`src/rtl/kf_frame_sched_if.sv`:
```
// Bus bundle for kf_frame_sched: frame input handshake, KF core link and result slot.
// The slave modport is the scheduler's view; master is the surrounding system.
`ifndef FXP_N
`define FXP_N 16
`endif

interface kf_frame_sched_if #(
  parameter int N = `FXP_N
);
  // frame input
  logic         in_valid;
  logic         in_ready;
  logic         in_init;
  logic [N-1:0] in_u00;
  logic [N-1:0] in_u10;
  logic [N-1:0] in_z00;
  logic [N-1:0] in_z10;
  // KF core link
  logic         core_start;
  logic [N-1:0] core_x00_prev;
  logic [N-1:0] core_x10_prev;
  logic [N-1:0] core_u00;
  logic [N-1:0] core_u10;
  logic [N-1:0] core_z00;
  logic [N-1:0] core_z10;
  logic         core_done;
  logic [N-1:0] core_x00_post;
  logic [N-1:0] core_x10_post;
  // result slot and status
  logic         out_valid;
  logic         out_ready;
  logic [N-1:0] out_x00;
  logic [N-1:0] out_x10;
  logic [7:0]   out_seq;
  logic         busy;
  logic         err_timeout;
  logic         clr_err;

  modport slave (
    input  in_valid, in_init, in_u00, in_u10, in_z00, in_z10,
    input  core_done, core_x00_post, core_x10_post,
    input  out_ready, clr_err,
    output in_ready,
    output core_start, core_x00_prev, core_x10_prev,
    output core_u00, core_u10, core_z00, core_z10,
    output out_valid, out_x00, out_x10, out_seq,
    output busy, err_timeout
  );

  modport master (
    output in_valid, in_init, in_u00, in_u10, in_z00, in_z10,
    output core_done, core_x00_post, core_x10_post,
    output out_ready, clr_err,
    input  in_ready,
    input  core_start, core_x00_prev, core_x10_prev,
    input  core_u00, core_u10, core_z00, core_z10,
    input  out_valid, out_x00, out_x10, out_seq,
    input  busy, err_timeout
  );
endinterface

```
`src/rtl/kf_frame_sched.sv`:
```
// Frame scheduler for the 36-cycle Kalman filter core: accepts a frame, launches the core,
// guards it with a watchdog, feeds the posterior back and parks each result in a one-entry slot.
`ifndef FXP_N
`define FXP_N 16
`endif
`ifndef FXP_FRAC
`define FXP_FRAC 8
`endif

module kf_frame_sched #(
  parameter int                N       = `FXP_N,
  parameter int                FRAC    = `FXP_FRAC,
  parameter int                TIMEOUT = 64,
  parameter logic signed [N-1:0] X0_00 = '0,
  parameter logic signed [N-1:0] X0_10 = '0
) (
  input logic             clk,
  input logic             rst_n,
  kf_frame_sched_if.slave bus
);
  localparam int            TW         = $clog2(TIMEOUT) + 1;
  localparam logic [TW-1:0] TIMER_LAST = TW'(TIMEOUT - 1);

  // The core needs at least its 36 cycles plus margin; FRAC only documents the format.
  if (TIMEOUT < 40) begin : g_bad_timeout
    $error("kf_frame_sched: TIMEOUT must be at least 40");
  end
  if (FRAC < 0 || FRAC >= N) begin : g_bad_frac
    $error("kf_frame_sched: FRAC must lie in [0, N-1]");
  end

  typedef enum logic [1:0] {
    S_IDLE   = 2'd0,
    S_LAUNCH = 2'd1,
    S_WAIT   = 2'd2
  } state_t;

  state_t        state_reg, state_next;
  logic          active_reg;
  logic          out_valid_reg;
  logic          err_reg;
  logic [7:0]    seq_reg;
  logic [TW-1:0] timer_reg;

  logic in_ready;
  logic launch;
  logic in_wait;
  logic accept;
  logic finish;
  logic expire;
  logic out_take;

  logic [N-1:0] in_u [2];
  logic [N-1:0] in_z [2];
  logic [N-1:0] post [2];

  assign in_u[0] = bus.in_u00;
  assign in_u[1] = bus.in_u10;
  assign in_z[0] = bus.in_z00;
  assign in_z[1] = bus.in_z10;
  assign post[0] = bus.core_x00_post;
  assign post[1] = bus.core_x10_post;

  // active_reg keeps in_ready low while rst_n is asserted without a path from rst_n itself.
  assign in_ready = active_reg && (state_reg == S_IDLE) && !out_valid_reg;
  assign out_take = out_valid_reg && bus.out_ready;

  always_ff @(posedge clk or negedge rst_n) begin
    if (!rst_n) begin
      state_reg <= S_IDLE;
    end else begin
      state_reg <= state_next;
    end
  end

  always_comb begin
    state_next = state_reg;
    launch     = 1'b0;
    in_wait    = 1'b0;
    accept     = 1'b0;
    finish     = 1'b0;
    expire     = 1'b0;
    case (state_reg)
      S_IDLE: begin
        if (bus.in_valid && in_ready) begin
          accept     = 1'b1;
          state_next = S_LAUNCH;
        end
      end
      S_LAUNCH: begin
        launch     = 1'b1;
        state_next = S_WAIT;
      end
      S_WAIT: begin
        in_wait = 1'b1;
        // A done arriving on the last watchdog cycle still counts as a good result.
        if (bus.core_done) begin
          finish     = 1'b1;
          state_next = S_IDLE;
        end else if (timer_reg == TIMER_LAST) begin
          expire     = 1'b1;
          state_next = S_IDLE;
        end
      end
      default: begin
        state_next = S_IDLE;
      end
    endcase
  end

  always_ff @(posedge clk or negedge rst_n) begin
    if (!rst_n) begin
      timer_reg <= '0;
    end else if (launch) begin
      timer_reg <= '0;
    end else if (in_wait) begin
      timer_reg <= timer_reg + 1'b1;
    end
  end

  always_ff @(posedge clk or negedge rst_n) begin
    if (!rst_n) begin
      active_reg    <= 1'b0;
      out_valid_reg <= 1'b0;
      seq_reg       <= '0;
      err_reg       <= 1'b0;
    end else begin
      active_reg <= 1'b1;
      if (finish) begin
        out_valid_reg <= 1'b1;
      end else if (out_take) begin
        out_valid_reg <= 1'b0;
      end
      if (out_take) begin
        seq_reg <= seq_reg + 8'd1;
      end
      if (expire) begin
        err_reg <= 1'b1;
      end else if (bus.clr_err) begin
        err_reg <= 1'b0;
      end
    end
  end

  // Two identical state lanes (x00, x10): frame latch, feedback register and result register.
  genvar gi;
  generate
    for (gi = 0; gi < 2; gi++) begin : g_lane
      localparam logic [N-1:0] X0 = (gi == 0) ? X0_00 : X0_10;

      logic [N-1:0] u_reg;
      logic [N-1:0] z_reg;
      logic [N-1:0] x_prev_reg;
      logic [N-1:0] out_x_reg;

      always_ff @(posedge clk or negedge rst_n) begin
        if (!rst_n) begin
          u_reg      <= '0;
          z_reg      <= '0;
          x_prev_reg <= X0;
          out_x_reg  <= '0;
        end else begin
          if (accept) begin
            u_reg <= in_u[gi];
            z_reg <= in_z[gi];
            if (bus.in_init) begin
              x_prev_reg <= X0;
            end
          end
          if (finish) begin
            x_prev_reg <= post[gi];
            out_x_reg  <= post[gi];
          end
        end
      end
    end
  endgenerate

  assign bus.in_ready      = in_ready;
  assign bus.core_start    = launch;
  assign bus.busy          = launch || in_wait;
  assign bus.core_x00_prev = g_lane[0].x_prev_reg;
  assign bus.core_x10_prev = g_lane[1].x_prev_reg;
  assign bus.core_u00      = g_lane[0].u_reg;
  assign bus.core_u10      = g_lane[1].u_reg;
  assign bus.core_z00      = g_lane[0].z_reg;
  assign bus.core_z10      = g_lane[1].z_reg;
  assign bus.out_valid     = out_valid_reg;
  assign bus.out_x00       = g_lane[0].out_x_reg;
  assign bus.out_x10       = g_lane[1].out_x_reg;
  assign bus.out_seq       = seq_reg;
  assign bus.err_timeout   = err_reg;
endmodule
```
`src/flat_wrapper.sv`:
```
// flat-port wrapper written by rule: the top's interface ports become plain ports
module kf_frame_sched_flat 
#(
  parameter int                N       = `FXP_N,
  parameter int                FRAC    = `FXP_FRAC,
  parameter int                TIMEOUT = 64,
  parameter logic signed [N-1:0] X0_00 = '0,
  parameter logic signed [N-1:0] X0_10 = '0
)
  (clk, rst_n, bus_in_valid, bus_in_init, bus_in_u00, bus_in_u10, bus_in_z00, bus_in_z10, bus_core_done, bus_core_x00_post, bus_core_x10_post, bus_out_ready, bus_clr_err, bus_in_ready, bus_core_start, bus_core_x00_prev, bus_core_x10_prev, bus_core_u00, bus_core_u10, bus_core_z00, bus_core_z10, bus_out_valid, bus_out_x00, bus_out_x10, bus_out_seq, bus_busy, bus_err_timeout);
  kf_frame_sched_if #(.N(N)) bus_i ();
  input logic clk;
  input logic rst_n;
  input wire logic [$bits(bus_i.in_valid)-1:0] bus_in_valid;
  input wire logic [$bits(bus_i.in_init)-1:0] bus_in_init;
  input wire logic [$bits(bus_i.in_u00)-1:0] bus_in_u00;
  input wire logic [$bits(bus_i.in_u10)-1:0] bus_in_u10;
  input wire logic [$bits(bus_i.in_z00)-1:0] bus_in_z00;
  input wire logic [$bits(bus_i.in_z10)-1:0] bus_in_z10;
  input wire logic [$bits(bus_i.core_done)-1:0] bus_core_done;
  input wire logic [$bits(bus_i.core_x00_post)-1:0] bus_core_x00_post;
  input wire logic [$bits(bus_i.core_x10_post)-1:0] bus_core_x10_post;
  input wire logic [$bits(bus_i.out_ready)-1:0] bus_out_ready;
  input wire logic [$bits(bus_i.clr_err)-1:0] bus_clr_err;
  output wire logic [$bits(bus_i.in_ready)-1:0] bus_in_ready;
  output wire logic [$bits(bus_i.core_start)-1:0] bus_core_start;
  output wire logic [$bits(bus_i.core_x00_prev)-1:0] bus_core_x00_prev;
  output wire logic [$bits(bus_i.core_x10_prev)-1:0] bus_core_x10_prev;
  output wire logic [$bits(bus_i.core_u00)-1:0] bus_core_u00;
  output wire logic [$bits(bus_i.core_u10)-1:0] bus_core_u10;
  output wire logic [$bits(bus_i.core_z00)-1:0] bus_core_z00;
  output wire logic [$bits(bus_i.core_z10)-1:0] bus_core_z10;
  output wire logic [$bits(bus_i.out_valid)-1:0] bus_out_valid;
  output wire logic [$bits(bus_i.out_x00)-1:0] bus_out_x00;
  output wire logic [$bits(bus_i.out_x10)-1:0] bus_out_x10;
  output wire logic [$bits(bus_i.out_seq)-1:0] bus_out_seq;
  output wire logic [$bits(bus_i.busy)-1:0] bus_busy;
  output wire logic [$bits(bus_i.err_timeout)-1:0] bus_err_timeout;
  assign bus_i.in_valid = bus_in_valid;
  assign bus_i.in_init = bus_in_init;
  assign bus_i.in_u00 = bus_in_u00;
  assign bus_i.in_u10 = bus_in_u10;
  assign bus_i.in_z00 = bus_in_z00;
  assign bus_i.in_z10 = bus_in_z10;
  assign bus_i.core_done = bus_core_done;
  assign bus_i.core_x00_post = bus_core_x00_post;
  assign bus_i.core_x10_post = bus_core_x10_post;
  assign bus_i.out_ready = bus_out_ready;
  assign bus_i.clr_err = bus_clr_err;
  assign bus_in_ready = bus_i.in_ready;
  assign bus_core_start = bus_i.core_start;
  assign bus_core_x00_prev = bus_i.core_x00_prev;
  assign bus_core_x10_prev = bus_i.core_x10_prev;
  assign bus_core_u00 = bus_i.core_u00;
  assign bus_core_u10 = bus_i.core_u10;
  assign bus_core_z00 = bus_i.core_z00;
  assign bus_core_z10 = bus_i.core_z10;
  assign bus_out_valid = bus_i.out_valid;
  assign bus_out_x00 = bus_i.out_x00;
  assign bus_out_x10 = bus_i.out_x10;
  assign bus_out_seq = bus_i.out_seq;
  assign bus_busy = bus_i.busy;
  assign bus_err_timeout = bus_i.err_timeout;
  kf_frame_sched #(.N(N), .FRAC(FRAC), .TIMEOUT(TIMEOUT), .X0_00(X0_00), .X0_10(X0_10)) u_core (.clk(clk), .rst_n(rst_n), .bus(bus_i));
endmodule
```
`config.mk`:
```
export PLATFORM = ihp-sg13g2
export DESIGN_NAME = kf_frame_sched_flat
export DESIGN_NICKNAME = d
export VERILOG_FILES = /design/src/rtl/kf_frame_sched_if.sv /design/src/rtl/kf_frame_sched.sv /design/src/flat_wrapper.sv
export SDC_FILE = /design/constraint.sdc
export NUM_CORES = 1
export LEC_CHECK = 0
export BUFFER_PORTS_ARGS = -buffer_cell sg13g2_buf_2
export CAP_MARGIN = 5
export CELL_PAD_IN_SITES_DETAIL_PLACEMENT = 1
export CELL_PAD_IN_SITES_GLOBAL_PLACEMENT = 1
export CORE_MARGIN = 24
export CORE_UTILIZATION = 40
export DETAILED_ROUTE_END_ITERATION = 10
export GPL_TIMING_DRIVEN = 0
export PLACE_DENSITY_LB_ADDON = 0.1
export SYNTH_ARGS = -nofsm -noshare
export SYNTH_HDL_FRONTEND = slang
export SYNTH_SLANG_ARGS = --single-unit
```
`constraint.sdc`:
```
create_clock -name clk -period 1.3 [get_ports clk]
set_input_delay 0.26 -clock clk [delete_from_list [all_inputs] [get_ports clk]]
set_output_delay 0.26 -clock clk [all_outputs]
set_load 0.02 [all_outputs]
```
==> results of run 1 <==
-- stage by stage --
step | power, mW | hold WS, ns | cell area, um2 | setup WS, ns
5_1_grt | 20.0 | 0.0166 | 15500 | -0.0193
3_3_place_gp | 13.9 | 0.273 | 13500 | -0.987
4_1_cts | 19.4 | 0.0277 | 15500 | -0.0533
6_report | 19.2 | 0.0552 | 15500 | 0.0422
2_1_floorplan | 11.7 | 0.299 | 11300 | 0.241
3_5_place_dp | 14.0 | 0.274 | 13800 | -0.412
-- area by class of cell --
class / count / area share
Buffer: 30 / 0.0394
Multi-Input combinational cell: 302 / 0.209
Sequential cell: 148 / 0.468
Timing Repair Buffer: 294 / 0.170
Tie cell: 1 / 0.000468
Clock buffer: 49 / 0.0970
Inverter: 35 / 0.0123
Clock inverter: 12 / 0.00421
-- how the worst max path moves through the flow --
stage / start / end / slack (ns) / depth (start not counted)
finish: u_core.state_reg[0] / bus_busy / 0.04 / 4
global route: u_core.state_reg[0] / bus_busy / -0.02 / 4
CTS: u_core.state_reg[0] / bus_busy / -0.05 / 6
detailed placement: bus_in_valid / u_core.bus.core_z10[8] / -0.41 / 8
global placement: rst_n / u_core.bus.out_x00[0] / -0.99 / 1
floorplan: u_core.state_reg[0] / bus_busy / 0.24 / 4
-- logic make-up after synthesis --
group,synth area share
flip-flops,0.643
buffers and inverters,0.0684
multiplexers,0.103
XOR/XNOR,0.0116
other,0.000644
AO/OA/AOI/OAI,0.0393
AND/OR/NAND/NOR,0.133
-- Yosys cell counts, types with 4 or more instances --
master	count	area share
nor2b_1	4	0.0032
dfrbpq_1	148	0.64
buf_16	6	0.024
buf_8	4	0.0084
xnor2_1	7	0.0090
buf_1	5	0.0032
o21ai_1	41	0.033
and2_1	8	0.0064
nand2_1	100	0.064
inv_1	35	0.017
nand3b_1	4	0.0045
buf_4	6	0.0077
mux2_1	64	0.10
nand3_1	10	0.0081
nand2b_1	4	0.0032
nor2_1	6	0.0039
a21oi_1	5	0.0040
or2_1	34	0.027
buf_2	10	0.0081
-- worst max-delay path: cells and delay by family, from the launching register on --
kind | cells | cell delay, ns
buffers and inverters | 2 | 0.20
DFF | 1 | 0.23
and+or+nand+nor | 2 | 0.20
-- routing by layer --
layer   GRT usage  vias to the layer above  part of all wire
Metal4          0                        0            0.0023
Metal1          -                     2502                 -
Metal2      0.199                     2242              0.53
Metal5          0                        -                 0
Metal3      0.136                       16              0.46
-- repair_timing --
action                     CTS  global route
hold buffers                 0             0
pin swaps                    0             1
setup endpoints to repair   70            38
setup buffers                2             1
gates resized for setup     19             9
hold endpoints to repair     0             0
-- power breakdown --
| part | switching, mW | internal (mW) |
|---|---|---|
| Combinational | 2.51 | 2.03 |
| Clock | 1.59 | 3.67 |
| Sequential | 0.670 | 8.74 |
| Total | 4.76 | 14.4 |
==> out/results.tsv, run 1 <==
metric	value	unit
synthesized flop and latch total	148	
violated checks	max-fanout violations	
NumNets Final	964	
Sink Count	148	
f_max	0.795	GHz
max-fanout violation count	1	
Multi-input gate area	0.00324	mm2
FF-to-FF path depth	8	
CTS buffer count	49	
TritonCTS clock tree	done	
CP arrival	1.00	ns
slowest stage delay, CP	0.23	ns
# IOs	244	
count of input and output buffers	243	
final WL	28800	um
Worst Hold Path EP	u_core.bus.out_valid	
max_cap viols	0	
Area Overhead vs Synth	37.7	%
worst hold path class	input pin to register	
Worst setup SP type	register	
core area	0.0272	mm2
final setup vio count	0	
unrepaired setup endpoints after global routing	true	
hold path depth	2	
WL Metal4	67	um
sequential share of the synthesized area	0.643	
synthesized area	0.0113	mm2
Total Neg Setup Slack	0	ns
kind of critical path	register to output port	
hold_sp	bus_out_ready	
FF-to-FF setup slack	0.09	ns
first-pass GRT wire length	41400	um
Rows	43	
Pwr Density	1240	mW/mm2
RR Endpoint	u_core.bus.core_z00[7]	
part of the cycle the worst path needs	0.968	
Cell variety after synth	29	
count of pins over their slew limit	0	
Clock Latency Late Sink	0.37	ns
peak supply drop	25.8	mV
tapcell count	0	
ANT cells	0	
initial antenna violation count	0	
Die ar.	0.0466	mm2
Finished Core Util	0.570	
clk buf depth	3	
Worst-path clk slew	0.02	ns
syn avg cell area	21.8	um2
Synth warnings	1	
Post-Layout Cell Count	871	
all-layer global routing usage	0.0821	
Die Y	216	um
CTS root buf	buf_8	
wire per inst	33.1	um
vias in the first global route	5383	
Final Hold Viols	0	
Metal3 wire length	13400	um
fillcell total	1705	
Leak Pwr	785	nW
post-synthesis instance total	517	
largest net degree at the start of global routing	17	
Worst-Margin Slew	0.249	ns
proportion of layout cells with a drive suffix above 1	0.383	
number of vias per cell	5.46	
Metal2 Wirelength	15400	um
status	finished, violations left	
Required @ worst endpoint	1.04	ns
DR iter-0 viols	155	
post-route ant nets	0	
DR vias	4760	
commonest non-fill, non-tap cell in the layout	buf_2	
Worst R2R Start	u_core.state_reg[0]	
minimum clock period	1.26	ns
Post-route DRC	0	
critical-path maximum fanout	5	
die width	216	um
Reg area	0.00725	mm2
post-DP HPWL	23300	um
H-tree depth	5	
Placed Cells	809	
max_slew headroom	0.901	
Mapped Nets	620	
worst path cell trace	buf_16, nor2b_2, nand2b_1, buf_2	
ys flop type	dfrbpq_1	
Slowest-stage cell, CP	dfrbpq_2	
Overflow after GRT	0	
initial core utilization	0.414	
Crit. End Element	output port	
worst clock skew	0.00503	ns
most frequent cells in the layout	buf_2, dfrbpq_1, nand2_1	
placer congestion estimate	0.588	
1st-pass router iterations	4	
Note: power is estimated with default switching activity, not from simulation.
==> run 2: changes to the inputs <==
SETUP_SLACK_MARGIN = 0.2   (was unset)
==> out/results.tsv, run 2 (synthesis results as in run 1) <==
metric	value	unit	change
Final Hold Viols	0		unchanged
pre-CTS WS	-0.412	ns	unchanged
hold_sp	bus_out_ready		
Sink Count	148		unchanged
Switching Power	4.80	mW	+0.80%
worst hold path class	input pin to register		
die width	216	um	unchanged
cell internal pwr	14.6	mW	+0.80%
minimum clock period	1.33	ns	+0.0685 ns
tapcell count	0		unchanged
Worst-Margin Slew	0.251	ns	+0.00176 ns
post-DP HPWL	23300	um	unchanged
max-fanout violation count	1		unchanged
NumNets Final	972		+0.83%
count of pins over their slew limit	0		unchanged
Slowest-stage cell, CP	dfrbpq_2		
critical-path maximum fanout	4		-1
Hold WS	0.0550	ns	-0.000167 ns
initial antenna violation count	0		unchanged
wire per inst	33.0	um	-0.27%
RR Endpoint	u_core.bus.core_z00[7]		
all-layer global routing usage	0.0823		+0.000254
Post-route DRC	0		unchanged
Switching Fraction	0.248		about the same
post-route ant nets	0		unchanged
commonest non-fill, non-tap cell in the layout	buf_2		
Die ar.	0.0466	mm2	unchanged
fillcell total	1690		-0.88%
status	finished, violations left		
clock share of power	0.272		-0.002
CTS root buf	buf_8		
Worst-path clk slew	0.02	ns	about the same
Clock Latency Late Sink	0.37	ns	about the same
violated checks	max-fanout violations, negative setup slack		
f_max	0.754	GHz	-5.2%
final WL	29000	um	+0.64%
slowest stage delay, CP	0.18	ns	-0.05 ns
unrepaired setup endpoints after global routing	true		
peak supply drop	25.8	mV	about the same
Finished Core Util	0.583		+0.0137
Gate power share	0.242		+0.006
Required @ worst endpoint	1.04	ns	about the same
1st-pass router iterations	4		unchanged
Final WS setup	-0.0263	ns	-0.0685 ns
Total Neg Setup Slack	-0.0308	ns	-0.0308 ns
DR iter-0 viols	160		+3.2%
clk buf depth	3		unchanged
initial core utilization	0.414		unchanged
# IOs	244		unchanged
vias in the first global route	5401		+0.33%
proportion of layout cells with a drive suffix above 1	0.395		+0.0113
placer congestion estimate	0.588		unchanged
max_cap viols	0		unchanged
Leak Pwr	770	nW	-2.0%
CTS buffer count	49		unchanged
CP arrival	1.07	ns	+0.07 ns
FF-to-FF path depth	10		+2
Overflow after GRT	0		unchanged
max_slew headroom	0.900		about the same
most frequent cells in the layout	buf_2, dfrbpq_1, nand2_1		
Reg power frac	0.486		-0.004
TritonCTS clock tree	done		
worst path cell trace	buf_8, buf_16, buf_16, nor2b_2, nand2b_1, buf_2		
CTS Hold Buffers Added	0		unchanged
ANT cells	0		unchanged
H-tree depth	5		unchanged
Area Overhead vs Synth	41.0	%	
Die Y	216	um	unchanged
DR vias	4810		+1.1%
Worst R2R Start	u_core.state_reg[0]		
kind of critical path	register to output port		
largest net degree at the start of global routing	17		unchanged
Worst path most repeated cell	buf_16		
number of vias per cell	5.47		+0.13%
FF-to-FF setup slack	0.11	ns	+0.02 ns
Worst setup SP type	register		
first-pass GRT wire length	41500	um	+0.28%
Pwr Density	1220	mW/mm2	-1.6%
Worst Hold Path EP	u_core.bus.out_valid		
Crit. End Element	output port		
count of input and output buffers	243		unchanged
Rows	43		unchanged
hold path depth	2		unchanged
final setup vio count	2		+2
worst clock skew	0.00519	ns	+0.000154 ns
part of the cycle the worst path needs	1.02		+0.0527
core area	0.0272	mm2	unchanged
## run 2: changes by cell type in the layout (fill, tap and decap cells not counted)
cell	delta
buf_8	+17
buf_16	+2
buf_4	-5
buf_2	-1
buf_1	-5
## run 2: metrics by stage
step	total power, mW	std cells	cell area [um2]
finish	19.4	879	15900
global route	20.2	879	15900
CTS	19.5	876	15800
detailed placement	14.0	809	13800
global placement	13.9	760	13500
floorplan	11.7	517	11300
## run 2: how the worst max path moves through the flow
stage | start | to | depth (start not counted)
4_1_cts | u_core.state_reg[0] | bus_busy | 6
2_1_floorplan | u_core.state_reg[0] | bus_busy | 4
3_3_place_gp | rst_n | u_core.bus.out_x00[0] | 1
6_report | u_core.state_reg[0] | bus_busy | 6
3_5_place_dp | bus_in_valid | u_core.bus.core_z10[8] | 8
5_1_grt | u_core.state_reg[0] | bus_busy | 6
## run 2: metal layers
layer   vias to the layer above  GRT usage  wire [um]
Metal4                        0          0         96
Metal3                       16      0.136      13300
Metal2                     2276      0.200      15600
Metal1                     2518          -          -
Metal5                        -          0          0
## run 2: power by group through the flow
stage               Sequential (mW)  Clock [mW]  Combinational [mW]
global placement               9.43           0                4.45
global route                   9.56        5.55                5.06
CTS                            9.43        5.32                4.74
detailed placement             9.45           0                4.59
finish                         9.41        5.26                4.69
floorplan                      10.4           0                1.36
## run 2: repair_timing
action,CTS,global route
setup endpoints to repair,117,117
setup buffers,6,3
gates resized for setup,54,14
pin swaps,3,1
## run 2: worst max-delay path: cells and delay by family (launching register included)
kind          cells  cell delay (ns)
buf+inv           4             0.31
flops             1             0.18
simple gates      2             0.21
## run 2: final cells by class
class / count / area, um2 / share of cell area
buffer: 31 / 677 / 0.0426
clock buffer: 49 / 1500 / 0.0947
clock inverter: 12 / 65.3 / 0.00411
inverter: 35 / 191 / 0.0120
multi-input combinational: 302 / 3240 / 0.204
sequential: 148 / 7250 / 0.457
tie: 1 / 7.26 / 0.000457
timing repair buffer: 301 / 2950 / 0.185
==> run 3: changes to the inputs <==
BUFFER_PORTS_ARGS = unset   (was -buffer_cell sg13g2_buf_2)
CORE_MARGIN = 22   (was 24)
CORE_UTILIZATION = 49   (was 40)
DONT_BUFFER_PORTS = 1   (was unset)
==> out/results.tsv, run 3 (synthesis results as in run 1) <==
metric	value	unit	change
Worst setup SP type	register		
all-layer global routing usage	0.0873		+0.00496
status	finished, violations left		
Overflow after GRT	0		unchanged
Worst-Margin Slew	0.212	ns	-0.0383 ns
initial core utilization	0.505		+0.0917
Post-route DRC	0		unchanged
core area	0.0223	mm2	-18%
Die Y	196	um	-9.4%
worst clock skew	0.00379	ns	-0.00140 ns
Metal2 Wirelength	15300	um	-1.6%
number of vias per cell	6.28		+15%
FF-to-FF setup slack	0.01	ns	-0.10 ns
placer congestion estimate	0.610		+3.7%
Die ar.	0.0383	mm2	-18%
slowest stage delay, CP	0.18	ns	about the same
final setup vio count	2		unchanged
worst path cell trace	buf_8, buf_16, buf_16, nor2b_2, nand2b_2		
Rows	39		-9.3%
clk buf depth	3		unchanged
Required @ worst endpoint	1.04	ns	about the same
kind of critical path	register to output port		
Highest Signal Layer	Metal4		
initial antenna violation count	0		unchanged
count of input and output buffers	0		-100%
count of pins over their slew limit	0		unchanged
proportion of layout cells with a drive suffix above 1	0.244		-0.151
WL Metal4	551	um	+470%
1st-pass router iterations	4		unchanged
post-DP HPWL	18700	um	-20%
critical-path maximum fanout	3		-1
wire per inst	41.9	um	+27%
tapcell count	0		unchanged
Worst-path clk slew	0.03	ns	about the same
Worst R2R Start	u_core.state_reg[0]		
pre-CTS WS	-0.508	ns	-0.0957 ns
DR vias	4168		-13%
CTS root buf	buf_8		
Area Overhead vs Synth	33.2	%	
Post-Layout Cell Count	664		-24%
Metal3 wire length	11900	um	-11%
worst hold path class	input pin to async pin		
# IOs	244		unchanged
first-pass GRT wire length	36400	um	-12%
Sink Count	148		unchanged
FF-to-FF path depth	11		+1
Final Hold Viols	0		unchanged
largest net degree at the start of global routing	149		+132
Slowest-stage cell, CP	dfrbpq_1		
max-fanout violation count	1		unchanged
DR iter-0 viols	148		-7.5%
part of the cycle the worst path needs	1.04		+0.0176
NumNets Final	757		-22%
H-tree depth	5		unchanged
minimum clock period	1.35	ns	+0.0229 ns
violated checks	max-fanout violations, negative setup slack		
max_cap viols	0		unchanged
most frequent cells in the layout	dfrbpq_1, mux2_1, buf_8		
Final WS setup	-0.0492	ns	-0.0229 ns
RR Endpoint	u_core.bus.core_u00[11]		
TritonCTS clock tree	done		
unrepaired setup endpoints after global routing	true		
commonest non-fill, non-tap cell in the layout	dfrbpq_1		
Worst path most repeated cell	buf_16		
Pwr Density	1230	mW/mm2	+1.2%
peak supply drop	13.1	mV	-49%
Clock Latency Late Sink	0.36	ns	about the same
die width	196	um	-9.4%
CTS buffer count	49		unchanged
vias in the first global route	4296		-20%
Placed Cells	537		-34%
ANT cells	0		unchanged
f_max	0.741	GHz	-1.7%
fillcell total	1133		-33%
CP arrival	1.09	ns	+0.02 ns
final WL	27800	um	-4.1%
Leak Pwr	559	nW	-27%
post-route ant nets	0		unchanged
Crit. End Element	output port		
Hold WS	0.0174	ns	-0.0377 ns
max_slew headroom	0.915		+0.0153
==> run 3: cell count changes in the layout (fill, tap and decap cells not counted), moves of 2 or more <==
cell | previous run | this run
buf_1 | 39 | 11
buf_16 | 25 | 38
buf_2 | 257 | 8
buf_8 | 56 | 58
dlygate4sd3_1 | 0 | 47
nand2_1 | 100 | 54
nand2_2 | 0 | 46
==> run 3: timing repair <==
item | CTS | global route
setup endpoints to repair | 125 | 120
pin swaps | 32 | 14
hold buffers | 2 | 45
gates resized for setup | 111 | 49
endpoints found under the hold margin | 2 | 45
setup buffers | 12 | 4
==> run 3: cell type report <==
| class | instances | area [um2] | area share |
|---|---|---|---|
| inverters | 35 | 191 | 0.0127 |
| clock inverters | 12 | 65.3 | 0.00435 |
| clock buffers | 49 | 1500 | 0.100 |
| plain buffers | 31 | 860 | 0.0573 |
| repair buffers | 86 | 1710 | 0.114 |
| tie cells | 1 | 7.26 | 0.000484 |
| flip-flops and latches | 148 | 7250 | 0.483 |
| multi-input cells | 302 | 3420 | 0.228 |
==> run 3: worst max-delay path: cells and delay by family, from the launching register on <==
family	cells	cell delay [ns]
AND/OR/NAND/NOR	2	0.33
buffers and inverters	3	0.21
flip-flops	1	0.18
==> run 3: per-layer routing <==
layer	GRT usage	up-vias
Metal1	-	2098
Metal2	0.214	2015
Metal3	0.141	55
Metal4	0.00242	0
Metal5	0	-
==> run 3: worst max path at each step <==
stage / start / end / slack, ns / cells past startpoint
6_report: u_core.state_reg[0] / bus_busy / -0.05 / 5
2_1_floorplan: u_core.state_reg[0] / bus_busy / 0.24 / 4
3_5_place_dp: u_core.bus.out_valid / u_core.bus.core_z10[8] / -0.51 / 8
3_3_place_gp: u_core.state_reg[0] / bus_busy / 0.08 / 4
4_1_cts: u_core.state_reg[0] / bus_busy / -0.10 / 5
5_1_grt: u_core.state_reg[0] / bus_busy / -0.12 / 5
==> run 3: metrics by stage <==
stage	util	power, mW	TNS [ns]	area, um2
global placement	0.505	12.5	0	11300
floorplan	-	11.7	0	11300
detailed placement	0.512	12.6	-18.39	11400
finish	0.673	18.5	-0.0915	15000
CTS	0.624	18.3	-0.102	13900
global route	0.673	19.2	-1.56	15000
==> run 3: power breakdown <==
group	internal (mW)	switching [mW]	total, mW
registers	8.76	2.18	10.9
clock network	3.67	1.60	5.27
logic	1.41	0.871	2.28
